--- config.mk ---
export PLATFORM = asap7
export DESIGN_NAME = vec_mem_unit
export DESIGN_NICKNAME = d
export VERILOG_FILES = /design/src/rtl/vmu_pkg.sv /design/src/rtl/vmu_addr_gen.sv /design/src/rtl/vec_mem_unit.sv
export SDC_FILE = /design/constraint.sdc
export NUM_CORES = 1
export LEC_CHECK = 0
export ABC_AREA = 1
export BUFFER_PORTS_ARGS = -buffer_cell BUFx2_ASAP7_75t_R
export CAP_MARGIN = 20
export CORE_MARGIN = 1.2
export CORE_UTILIZATION = 60
export CORNER = TC
export DETAILED_ROUTE_END_ITERATION = 10
export GPL_TIMING_DRIVEN = 0
export PLACE_DENSITY = 0.95
export RECOVER_POWER = 50
export SLEW_MARGIN = 20
export SYNTH_ARGS = -nofsm -noshare
export SYNTH_HDL_FRONTEND = slang
export SYNTH_HIERARCHICAL = 1
export SYNTH_MINIMUM_KEEP_SIZE = 0
export SYNTH_SLANG_ARGS = --single-unit
--- constraint.sdc ---
# times in ps, capacitances in fF
create_clock -name clk -period 715 [get_ports clk]
set_input_delay 71.5 -clock clk [delete_from_list [all_inputs] [get_ports clk]]
set_output_delay 71.5 -clock clk [all_outputs]
set_load 2 [all_outputs]
--- src/rtl/vmu_pkg.sv ---
// Shared types and lane geometry for the vector load/store engine.
package vmu_pkg;

  localparam int VMU_LANES  = 16;
  localparam int VMU_LANE_W = 16;
  localparam int VMU_CNT_W  = $clog2(VMU_LANES);

  typedef enum logic [1:0] {
    IDLE = 2'd0,
    XFER = 2'd1,
    DONE = 2'd2
  } vmu_state_t;

  // Extract lane idx from a flat vector (lane i = bits [W*i+W-1:W*i]).
  function automatic logic [VMU_LANE_W-1:0] lane_slice(
    input logic [VMU_LANES*VMU_LANE_W-1:0] vec,
    input logic [VMU_CNT_W-1:0]            idx
  );
    return vec[idx*VMU_LANE_W +: VMU_LANE_W];
  endfunction

endpackage

--- src/rtl/vmu_addr_gen.sv ---
// Lane counter and address accumulator: loads the base, adds the stride on each ack.
module vmu_addr_gen #(
  parameter int LANES  = 16,
  parameter int ADDR_W = 16,
  localparam int CNT_W = $clog2(LANES)
) (
  input  logic              clk,
  input  logic              rst_n,
  input  logic              load,
  input  logic              adv,
  input  logic [ADDR_W-1:0] base,
  input  logic [ADDR_W-1:0] stride,
  output logic [CNT_W-1:0]  cnt,
  output logic [ADDR_W-1:0] lane_addr,
  output logic              last
);

  logic [CNT_W-1:0]  cnt_q, cnt_d;
  logic [ADDR_W-1:0] acc_q, acc_d;
  logic [ADDR_W-1:0] stride_q, stride_d;

  always_comb begin
    cnt_d    = cnt_q;
    acc_d    = acc_q;
    stride_d = stride_q;
    if (load) begin
      cnt_d    = '0;
      acc_d    = base;
      stride_d = stride;
    end else if (adv) begin
      // Address wraps naturally at 2^ADDR_W; counter wraps to 0 after the last lane.
      cnt_d = cnt_q + CNT_W'(1);
      acc_d = acc_q + stride_q;
    end
  end

  always_ff @(posedge clk or negedge rst_n) begin
    if (!rst_n) begin
      cnt_q    <= '0;
      acc_q    <= '0;
      stride_q <= '0;
    end else begin
      cnt_q    <= cnt_d;
      acc_q    <= acc_d;
      stride_q <= stride_d;
    end
  end

  assign cnt       = cnt_q;
  assign lane_addr = acc_q;
  assign last      = (cnt_q == CNT_W'(LANES-1));

endmodule

--- src/rtl/vec_mem_unit.sv ---
// Vector load/store engine: moves one vector between the datapath and a lane-wide memory,
// one lane per transaction. Define VMU_STRIDE_EN to add a strided-address `stride` port.
module vec_mem_unit
  import vmu_pkg::*;
#(
  parameter int LANES  = VMU_LANES,
  parameter int LANE_W = VMU_LANE_W,
  parameter int ADDR_W = 16
) (
  input  logic                    clk,
  input  logic                    rst_n,
  input  logic                    start,
  input  logic                    is_store,
  input  logic [ADDR_W-1:0]       addr,
  input  logic [LANES*LANE_W-1:0] st_data,
`ifdef VMU_STRIDE_EN
  input  logic [ADDR_W-1:0]       stride,
`endif
  output logic                    busy,
  output logic                    done,
  output logic [LANES*LANE_W-1:0] ld_data,
  output logic [ADDR_W-1:0]       mem_addr,
  output logic [LANE_W-1:0]       mem_wdata,
  output logic                    mem_re,
  output logic                    mem_we,
  input  logic [LANE_W-1:0]       mem_rdata,
  input  logic                    mem_ack
);

  localparam int CNT_W = $clog2(LANES);

  vmu_state_t                   state_q, state_d;
  logic                         is_store_q, is_store_d;
  logic [LANES*LANE_W-1:0]      st_q, st_d;
  logic [LANES-1:0][LANE_W-1:0] ld_q, ld_d;

  logic              ag_load, ag_adv, ag_last;
  logic [CNT_W-1:0]  cnt;
  logic [ADDR_W-1:0] lane_addr;
  logic [ADDR_W-1:0] stride_w;

`ifdef VMU_STRIDE_EN
  assign stride_w = stride;
`else
  assign stride_w = ADDR_W'(1);
`endif

  vmu_addr_gen #(.LANES(LANES), .ADDR_W(ADDR_W)) u_addr_gen (
    .clk       (clk),
    .rst_n     (rst_n),
    .load      (ag_load),
    .adv       (ag_adv),
    .base      (addr),
    .stride    (stride_w),
    .cnt       (cnt),
    .lane_addr (lane_addr),
    .last      (ag_last)
  );

  always_comb begin
    state_d    = state_q;
    is_store_d = is_store_q;
    st_d       = st_q;
    ld_d       = ld_q;
    ag_load    = 1'b0;
    ag_adv     = 1'b0;
    unique case (state_q)
      IDLE: if (start) begin
        state_d    = XFER;
        is_store_d = is_store;
        st_d       = st_data;
        ag_load    = 1'b1;
      end
      XFER: if (mem_ack) begin
        ag_adv = 1'b1;
        if (!is_store_q) ld_d[cnt] = mem_rdata;
        if (ag_last) state_d = DONE;
      end
      DONE:    state_d = IDLE;
      default: state_d = IDLE;
    endcase
  end

  always_ff @(posedge clk or negedge rst_n) begin
    if (!rst_n) begin
      state_q    <= IDLE;
      is_store_q <= 1'b0;
      st_q       <= '0;
      ld_q       <= '0;
    end else begin
      state_q    <= state_d;
      is_store_q <= is_store_d;
      st_q       <= st_d;
      ld_q       <= ld_d;
    end
  end

  // Every output decodes registered state only, so inputs never reach outputs combinationally.
  assign busy      = (state_q != IDLE);
  assign done      = (state_q == DONE);
  assign mem_re    = (state_q == XFER) && !is_store_q;
  assign mem_we    = (state_q == XFER) &&  is_store_q;
  assign mem_addr  = lane_addr;
  assign mem_wdata = lane_slice(st_q, cnt);
  assign ld_data   = ld_q;

endmodule

# Word level (Yosys, flattened, before mapping)
# Cells that the tools add are included.
# classes
n_reduce_logical,10
muxes,15
magnitude_cmp,2
addsub,2
n_eq_ne,6
bitwise,1
n_shift,1
# op_table
cell,n
$bwmux W256,1
$shiftx A256 B9 Y16,1
$demux W16 S4,1
$mux W16,3
$add A16 B1 Y16,1
$mux W4,2
$mux W2,3
$ne A2 B2 Y1 const B,3
$reduce_and A3 Y1,2
$lt A4 B5 Y1 const B,1
$add A4 B1 Y4 const B,1
$eq A4 B4 Y1 const B,1
$ge A4 B1 Y1 const B,1
$mux W1,4
$pmux W2 S2,1
$reduce_bool A2 Y1,2
$logic_and A1 B1 Y1,3
$eq A2 B1 Y1 const B,1
$eq A2 B2 Y1 const B,1
$logic_not A2 Y1,1
$reduce_and A2 Y1,1
$logic_not A1 Y1,1
$not A1 Y1,1
# word_totals
inputBits,293
output_inout_bits,292
register_bits,536

# Depth between registers and ports, before layout
# Gate-level depths: netlist of run 1.
# depth
ltp_word,5
mapped_depth,11
mapped_depth_nobuf,9

# Hierarchy
# Netlist of run 1, hierarchy kept.
# by_module_without_submodules
mod,n_inst,cells_per_inst,area_each_um2
vec_mem_unit,1,2829,408.109
vmu_addr_gen,1,315,41.247

# Least setup slack after synthesis of run 1
# Ideal clock, no wire load.
# synth_path
path_type,reg2reg
from,register state_q[1]
to,"register u_addr_gen.acc_q[10], in the netlist u_addr_gen/lane_addr[10]"
required_ps,691.5
setup_slack_ps,363.5
path_stages_with_launch,12
t_arrival_ps,328.1
n_path_buf,7
synth_period_minus_slack_ps,351.5
setup_time_ps,23.5
cell_sequence,DFFASRHQNx1 BUFx6f AND3x1 BUFx2 BUFx4f BUFx4f BUFx4f BUFx2 NOR2x1 BUFx2 OAI21x1 OAI21x1
# synth_via
elab_chain_cells,3
elab_cells_between_ends,6
classes_between,eq/ne: 1; mux: 3; reduce/logical: 2
# synth_lines
item,line_no,rtl
start: declaration,vec_mem_unit.sv:32,"vmu_state_t state_q, state_d;"
start signal: assignment,vec_mem_unit.sv:91,state_q <= state_d;
$logic_not A2 Y1 *,vec_mem_unit.sv:67,unique case (state_q)
$mux W1 *,vec_mem_unit.sv:67,
net ag_load,vec_mem_unit.sv:37,"logic ag_load, ag_adv, ag_last;"
$mux W16 / $reduce_bool A2 Y1 (equally long branches),--,
end signal: assignment,vmu_addr_gen.sv:40,acc_q <= '0;
end signal: assignment,vmu_addr_gen.sv:44,acc_q <= acc_d;
end: declaration,vmu_addr_gen.sv:19,"logic [ADDR_W-1:0] acc_q, acc_d;"
# Mark *: on every way through the listed nets, which the timed path passes. The rest lies on a longest branch.
# A chain may end at the register's enable or synchronous reset.

==> results of run 1 <==
[cell usage after synthesis, drive strengths merged]
| cell | count | share of area (%) |
|---|---|---|
| AND2 | 19 | 0.40 |
| AND3 | 7 | 0.16 |
| AND4 | 1 | 0.023 |
| AO21 | 477 | 9.3 |
| AO22 | 4 | 0.12 |
| AO221 | 4 | 0.13 |
| AOI21 | 83 | 2.2 |
| AOI22 | 9 | 0.29 |
| BUF | 248 | 5.0 |
| DFFASRHQN | 551 | 46 |
| FA | 1 | 0.045 |
| INV | 315 | 3.1 |
| NAND2 | 243 | 4.9 |
| NAND3 | 194 | 6.9 |
| NOR2 | 728 | 14 |
| NOR3 | 3 | 0.11 |
| OA21 | 65 | 1.5 |
| OAI21 | 159 | 4.1 |
| OAI22 | 1 | 0.032 |
| TIEHI | 2 | 0.019 |
| TIELO | 1 | 0.0097 |
| XNOR2 | 12 | 0.43 |
| XOR2 | 17 | 0.61 |
[metrics by stage]
step                      cells  power [mW]  worst slack, ps
after floorplan            3708       4.094            363.5
after global placement     4527       4.747           -386.8
after detailed placement   4534       4.787            299.7
after CTS                  4969       5.499            188.8
after global routing       4996       5.741            96.05
final                      4996       5.626            139.0
[how the worst min path moves through the flow]
stage / start / endpoint / slack [ps] / cells after the start
after floorplan: rst_n / is_store_q$_DFFE_PN0P_ / 50 / 0
after global placement: u_addr_gen/cnt[3]$_DFFE_PN0P_ / u_addr_gen/cnt[3]$_DFFE_PN0P_ / 58 / 1
after detailed placement: u_addr_gen/cnt[3]$_DFFE_PN0P_ / u_addr_gen/cnt[3]$_DFFE_PN0P_ / 58 / 1
after CTS: st_data[144] / st_q[144]$_DFFE_PN0P_ / 0.09 / 3
after global routing: st_data[114] / st_q[114]$_DFFE_PN0P_ / -2 / 3
final: st_data[108] / st_q[108]$_DFFE_PN0P_ / 2 / 3
[power groups by stage]
stage | Combinational [mW] | Sequential (mW) | Clock [mW]
finish | 2.97 | 1.96 | 0.694
global placement | 2.78 | 1.96 | 0
CTS | 2.89 | 1.93 | 0.680
detailed placement | 2.83 | 1.95 | 0
floorplan | 2.20 | 1.89 | 0
global route | 3.06 | 1.98 | 0.708
[state kept, by name, indices dropped and copies added (netlist names)]
name	count
is_store_q	1
ld_data	256
st_q	256
state_q	2
u_addr_gen/cnt	4
u_addr_gen/lane_addr	16
u_addr_gen/stride_q	16
[worst register-to-register path, stage by stage (launching register included)]
cell,delay [ps]
DFFASRHQNx1,78
AND3x1,31
BUFx2,26
BUFx2,33
BUFx2,46
BUFx4f,39
BUFx2,37
NOR2x1,41
BUFx2,54
OAI21x1,26
OAI21x1,15
[repair_timing]
action,4_1_cts,5_1_grt
setup endpoints to repair,0,0
hold buffers,379,27
hold endpoints to repair,296,27
[layout make-up]
type                    count  area [um2]  area share, %
plain buffers             248       22.13          3.912
clock buffers              45       11.74          2.075
clock inverters            11       1.487         0.2629
inverters                 315       13.89          2.456
multi-input cells        2027       204.0          36.05
flip-flops and latches    551       208.9          36.92
well taps                 251       7.319          1.294
tie cells                 567       24.80          4.384
repair buffers            981       71.54          12.65
[layer usage]
| metal | vias up | part of all wire (%) | global-route usage [%] |
|---|---|---|---|
| M7 | - | 0.13 | 0 |
| M6 | 10 | 0.12 | 0 |
| M5 | 24 | 6.3 | 6.134 |
| M4 | 774 | 17 | 5.830 |
| M3 | 4799 | 52 | 40.65 |
| M2 | 19810 | 25 | 37.55 |
| M1 | 12503 | - | - |
[cells by family after synthesis]
logic type	count (synthesis)	synth area share, %
other cells	3	0.02920
xor+xnor	29	1.035
compound gates	802	17.62
buf+inv	563	8.056
fa+ha+maj	1	0.04543
simple gates	1195	26.74
flops	551	46.48
==> results.json, run 1 <==
{
  "outcome": "complete, but fails checks",
  "violations": "max-slew violations",
  "finalClockSkew_ps": 11.10,
  "slew_headroom_pct": -26.16,
  "wl_per_cell_um": 2.895,
  "synth.avg_cell_area_um2": 0.1429,
  "ir_drop_v": 0.005695,
  "cp_num_cells": 6,
  "htreeDepth": 1,
  "netlist_area_um2": 449.4,
  "m3WireLength_um": 7449,
  "grt_pass1_wl_um": 20480,
  "fin_crit_sh_pct": 80.56,
  "ys_seq_elements": 551,
  "die_h_um": 29.77,
  "cts_sinks": 551,
  "yosysSeqAreaShare_pct": 46.48,
  "finalMaxSlewViolations": 492,
  "routed_wl_um": 14460,
  "seqPwrFrac_pct": 34.9,
  "layout-drive-gt1-share_pct": 29.97,
  "wl_m4_um": 2435,
  "gp_congestion": 0.6155,
  "slowest_delay_ps": 197,
  "dp_hpwl_um": 9658,
  "power_switching_mw": 2.493,
  "final_common_cell": "BUFx2",
  "num_antenna_cells": 0,
  "grt.overflow.total": 0,
  "path_cells": "BUFx2, BUFx2, BUFx4, BUFx2, BUFx2, BUFx2",
  "drc": 0,
  "worstPathRequired_ps": 842,
  "fillers": 2743,
  "ant_nets": 0,
  "p_int_mw": 3.133,
  "endpoint": "ld_data[177]$_DFFE_PN0P_",
  "cts_made_buffers": 30,
  "fin_hold_ws_ps": 1.766,
  "coreArea_um2": 737.7,
  "port_buffers": 568,
  "rsz0062_at_grt": "false",
  "setup_viol": 0,
  "power.leakage_nw": 376.2,
  "combPwrFrac_pct": 52.8,
  "grt_usage_pct": 18.43,
  "root_buffer": "BUFx8",
  "power.density_nw_per_um2": 9945,
  "crit_path_end_kind": "async pin",
  "yosys_warnings": 33,
  "cts_setup_buffers": 0,
  "reg2reg_depth": 10,
  "period_needed_ps": 576.0,
  "wl_m2_um": 3632,
  "layout_common_cells": "1092 x BUFx2, 723 x NOR2x1, 552 x TIEHIx1, 551 x DFFASRHQNx1, 477 x AO21x1",
  "cts_tree": "built",
  "postCtsResizedCells": 0,
  "r2r_end": "u_addr_gen/lane_addr[13]$_DFFE_PN0P_",
  "utilization_pct": 76.69,
  "start_util_pct": 60.91,
  "cp-start-kind": "input pin",
  "clock_latency_ps": 105,
  "tightest_slew_ps": 403.7,
  "cp-startpoint": "rst_n",
  "cp_max_fo": 83,
  "std_cell_rows": 100,
  "switching_share_pct": 44.32,
  "max_freq_mhz": 1736,
  "clock_path_buffers": 3,
  "p_clk_share_pct": 12.3,
  "vias_per_cell": 7.590,
  "vias": 37920,
  "final_area_um2": 565.8,
  "grt_max_degree": 86,
  "hold_viol_final": 0,
  "cp_slowest_cell": "BUFx2",
  "reg2reg_setup_slack_ps": 271,
  "fin_tns_setup_ps": 0,
  "timing.critical_path.buf_inv": 6,
  "drtIter0Drc": 948,
  "max-cap-violations": 0,
  "hp-class": "input pin to register",
  "place_area_um2": 525.9,
  "clkTransAtPathRegs_ps": 24,
  "worstSetupPathType": "input pin to async pin",
  "fp.dieArea_um2": 886.0,
  "finish.net_count": 5015,
  "worst-endpoint-arrival_ps": 703,
  "syn_to_final_growth_pct": 25.91,
  "reg2reg_from": "state_q[0]$_DFFE_PN0P_",
  "first_global_vias": 34139,
  "drtPass1Iterations": 5,
  "fp.dieW_um": 29.77,
  "yosysUniqueCellTypes": 33,
  "ioPinCount": 585,
  "crit_top_cell": "BUFx2",
  "syn_inst": 3144,
  "critical-path-top-delay-family": "buffers and inverters"
}
Power figures use the tool's default switching activity.
==> run 2: changes to the inputs <==
Settings changed: CORE_UTILIZATION 60 to 52, PLACE_DENSITY 0.95 to 0.89.
Clock period 715 ps to 520 ps, I/O delays scaled along.
==> results.json, run 2 (same netlist as run 1, synthesis figures left out) <==
{
  "outcome": "complete, but fails checks",
  "violations": "max-slew violations",
  "wl_per_cell_um": 2.774,
  "path_cells": "INVx1, BUFx4f, BUFx3, BUFx2, NOR2x1, OAI21x1, AOI21x1, NOR2x1, NAND2x1, BUFx2",
  "fin_tns_setup_ps": 0,
  "htreeDepth": 1,
  "utilization_pct": 69.80,
  "drtIter0Drc": 810,
  "coreArea_um2": 855.0,
  "finish.net_count": 5426,
  "worst-endpoint-arrival_ps": 456,
  "clock_latency_ps": 107,
  "num_antenna_cells": 0,
  "power.density_nw_per_um2": 13560,
  "clkTransAtPathRegs_ps": 22,
  "setup_viol": 0,
  "grt_pass1_wl_um": 21720,
  "ioPinCount": 585,
  "use_m2_pct": 34.98,
  "routed_wl_um": 15050,
  "cts_sinks": 551,
  "cp_max_fo": 10,
  "final_common_cell": "BUFx2",
  "power.leakage_nw": 406.9,
  "std_cell_rows": 108,
  "drc": 0,
  "vias_per_cell": 7.280,
  "drtPass1Iterations": 4,
  "finalMaxSlewViolations": 138,
  "layout-drive-gt1-share_pct": 35.57,
  "cts_tree": "built",
  "layout_common_cells": "1494 x BUFx2, 723 x NOR2x1, 552 x TIEHIx1, 551 x DFFASRHQNx1, 477 x AO21x1",
  "post-place-ws_ps": 103.4,
  "clock_path_buffers": 3,
  "tightest_slew_ps": 379.6,
  "fin_hold_ws_ps": 0.8619,
  "max-cap-violations": 0,
  "syn_to_final_growth_pct": 32.82,
  "period_needed_ps": 507.6,
  "rsz0062_at_grt": "false",
  "worstPathRequired_ps": 468,
  "start_util_pct": 52.55,
  "reg2reg_depth": 12,
  "fp.dieW_um": 31.80,
  "fin_ws_ps": 12.43,
  "port_buffers": 568,
  "grt_max_degree": 87,
  "finalClockSkew_ps": 9.810,
  "hp-class": "input pin to register",
  "hold_viol_final": 0,
  "min_path_cells": 4,
  "cts_made_buffers": 30,
  "vias": 39511,
  "fin_crit_sh_pct": 97.61,
  "ir_drop_v": 0.005553,
  "grt_busiest_layer": "M3",
  "grt_usage_pct": 17.37,
  "max_freq_mhz": 1970,
  "grtUsagem4_pct": 5.773,
  "die_h_um": 31.80,
  "worstSetupPathType": "register to output pin",
  "root_buffer": "BUFx8",
  "slowest_delay_ps": 67,
  "cp_slowest_cell": "DFFASRHQNx1",
  "first_global_vias": 36501,
  "crit_path_end_kind": "output pin",
  "fp.dieArea_um2": 1011,
  "m3_usage_pct": 37.99,
  "gp_congestion": 0.5962,
  "cp-start-kind": "register",
  "slew_headroom_pct": -18.63,
  "ant_nets": 0,
  "dp_hpwl_um": 9724,
  "grt.overflow.total": 0
}
## run 2: report_power, final
part	switching, mW	total (mW)	internal [mW]
sequential	0.535	2.69	2.16
combinational	2.51	4.44	1.93
clock	0.461	0.960	0.500
## run 2: cell type report
cell class	instances	area [um2]
inverter	315	13.89
sequential	551	208.9
clock inverter	5	0.4957
timing repair buffer	1392	101.9
fill	3288	258.2
tie	567	24.80
buffer	248	22.42
multi-input combinational	2027	204.1
clock buffer	51	12.42
tap	271	7.902
## run 2: critical path, delay by kind of cell, from the launching register on
family          cells  cell delay, ps
compound gates      2              40
flops               1              67
simple gates        3              63
buf+inv             5             166
## run 2: stage by stage
stage               power, mW  cell area, um2  instances
floorplan               5.629           474.0       3708
global placement        6.543           523.3       4547
detailed placement      6.585           526.9       4555
CTS                     7.884           598.8       5419
global route            8.269           596.8       5427
finish                  8.093           596.8       5427
## run 2: worst paths after layout
path,from,to,slack (ps)
max,u_addr_gen/cnt[0]$_DFFE_PN0P_,mem_wdata[6],12
min reg2reg,u_addr_gen/cnt[3]$_DFFE_PN0P_,u_addr_gen/cnt[3]$_DFFE_PN0P_,59
min,st_data[253],st_q[253]$_DFFE_PN0P_,0.9
max in group asynchronous,rst_n,u_addr_gen/lane_addr[14]$_DFFE_PN0P_,29
max reg2reg,state_q[1]$_DFFE_PN0P_,u_addr_gen/lane_addr[13]$_DFFE_PN0P_,73
min in group asynchronous,rst_n,ld_data[230]$_DFFE_PN0P_,39
## run 2: metal layers
| layer | wire (um) | share of wire, % | vias up |
|---|---|---|---|
| M7 | 0 | 0 | - |
| M6 | 9 | 0.060 | 0 |
| M5 | 916 | 6.1 | 12 |
| M4 | 2568 | 17 | 749 |
| M3 | 7696 | 51 | 4640 |
| M2 | 3862 | 26 | 20785 |
| M1 | - | - | 13325 |
## run 2: what timing repair did
| action | 4_1_cts | 5_1_grt |
|---|---|---|
| setup buffers | 0 | 1 |
| hold buffers | 808 | 7 |
| resized for setup | 0 | 12 |
| hold endpoints to repair | 450 | 7 |
| setup endpoints to repair | 0 | 16 |
==> run 3: changes to the inputs <==
Settings changed: CORE_UTILIZATION 52 to 42, PLACE_DENSITY 0.89 to 0.66.
==> results.json, run 3 (same netlist as run 1, synthesis figures left out) <==
{
  "stdcell_count": 5220,
  "multi_input_area_um2": 204.1,
  "vias": 35339,
  "grt.overflow.total": 0,
  "slowest_delay_ps": 68,
  "max_freq_mhz": 2002,
  "final_common_cell": "BUFx2",
  "outcome": "complete, but fails checks",
  "rsz0062_at_grt": "false",
  "cts_tree": "built",
  "hp-class": "input pin to async pin",
  "power.leakage_nw": 390.7,
  "hold_viol_final": 0,
  "coreArea_um2": 1057,
  "cp-start-kind": "register",
  "dp_hpwl_um": 10210,
  "tightest_slew_ps": 388.7,
  "finalClockSkew_ps": 8.299,
  "max-cap-violations": 0,
  "port_buffers": 568,
  "power.density_nw_per_um2": 13250,
  "die_h_um": 35.11,
  "gp_congestion": 0.5938,
  "clock_latency_ps": 96,
  "routed_wl_um": 13510,
  "ioPinCount": 585,
  "htreeDepth": 2,
  "wl_m2_um": 4686,
  "layout_common_cells": "1258 x BUFx2, 723 x NOR2x1, 552 x TIEHIx1, 551 x DFFASRHQNx1, 477 x AO21x1",
  "fillers": 5662,
  "std_cell_rows": 120,
  "clkTransAtPathRegs_ps": 18,
  "cts_sinks": 551,
  "finalMaxSlewViolations": 262,
  "grt_max_degree": 80,
  "crit_path_end_kind": "output pin",
  "setup_viol": 0,
  "utilization_pct": 54.99,
  "vias_per_cell": 6.770,
  "drtPass1Iterations": 4,
  "fp.dieW_um": 35.11,
  "dp_cells": 4585,
  "fp.dieArea_um2": 1233,
  "critical-path-top-delay-family": "buffers and inverters",
  "finish.net_count": 5190,
  "ir_drop_v": 0.006014,
  "cts_made_buffers": 34,
  "drtIter0Drc": 672,
  "drc": 0,
  "violations": "max-slew violations",
  "cp_max_fo": 10,
  "grt_usage_pct": 12.83,
  "worst-endpoint-arrival_ps": 448,
  "worstSetupPathType": "register to output pin",
  "fin_crit_sh_pct": 96.07,
  "layout-drive-gt1-share_pct": 32.49,
  "worstPathRequired_ps": 468,
  "cts_setup_buffers": 0,
  "ant_nets": 0,
  "root_buffer": "BUFx8",
  "path_cells": "INVx1, BUFx4f, INVx2, BUFx3, BUFx3, NOR2x1, OAI21x1, AOI21x1, NOR2x1, NAND2x1, BUFx2",
  "clock_path_buffers": 3,
  "slew_headroom_pct": -21.47,
  "period_needed_ps": 499.5,
  "wl_per_cell_um": 2.588,
  "cp_slowest_cell": "DFFASRHQNx1",
  "num_antenna_cells": 0,
  "first_global_vias": 32161,
  "syn_to_final_growth_pct": 29.32,
  "timing.critical_path.buf_inv": 6,
  "grt_pass1_wl_um": 19570,
  "start_util_pct": 42.52,
  "m3WireLength_um": 6643,
  "regArea_um2": 208.9,
  "wl_m4_um": 1696
}
==> run 3: worst paths after layout <==
kind                       slack [ps]                          start  depth (start not counted)                                   end
hold / removal                      5                          rst_n                          4              ld_data[226]$_DFFE_PN0P_
setup reg to reg                   93         state_q[1]$_DFFE_PN0P_                         11  u_addr_gen/lane_addr[14]$_DFFE_PN0P_
hold reg to reg                    57  u_addr_gen/cnt[3]$_DFFE_PN0P_                          1         u_addr_gen/cnt[3]$_DFFE_PN0P_
max in group asynchronous          23                          rst_n                          7                  st_q[59]$_DFFE_PN0P_
min in group clk                    6                    st_data[99]                          4                  st_q[99]$_DFFE_PN0P_
setup / recovery                   20  u_addr_gen/cnt[0]$_DFFE_PN0P_                         11                         mem_wdata[12]
==> run 3: area by class of cell <==
cell class | count | share of cell area (%)
clock buffers | 51 | 2.281
plain buffers | 248 | 3.836
well taps | 301 | 1.510
multi-input cells | 2027 | 35.13
clock inverters | 8 | 0.1631
tie cells | 567 | 4.268
inverters | 315 | 2.391
flip-flops and latches | 551 | 35.95
repair buffers | 1152 | 14.47
==> run 3: worst min-delay path: cells and delay by family <==
family	cells	cell delay [ps]
buffers and inverters	4	81
==> run 3: report_power, final <==
part / switching (mW) / internal [mW]
sequential: 0.492 / 2.16
clock: 0.467 / 0.539
combinational: 2.33 / 1.71
total: 3.29 / 4.41
==> run 3: through the flow <==
step	instance area [um2]	hold WS, ps	setup WS [ps]	total power [mW]	TNS [ps]
after floorplan	474.0	30.84	168.5	5.629	0
after global placement	524.2	57.59	-628.2	6.607	-314430
after detailed placement	527.8	52.98	99.65	6.611	0
after CTS	584.0	0.07808	7.451	7.710	0
after global routing	581.1	-0.1882	0.4208	7.964	0
final	581.1	5.086	20.45	7.700	0
==> run 3: routing by layer <==
layer | track usage, % | vias up
M2 | 29.55 | 19570
M7 | 0 | -
M1 | - | 12852
M6 | 0 | 0
M4 | 3.874 | 387
M5 | 2.854 | 2
M3 | 26.51 | 2528
==> run 3: repair_timing <==
action | CTS | global route
hold buffers | 576 | 0
endpoints found under the hold margin | 433 | 0
endpoints found under the setup margin | 0 | 8
resized for setup | 0 | 2
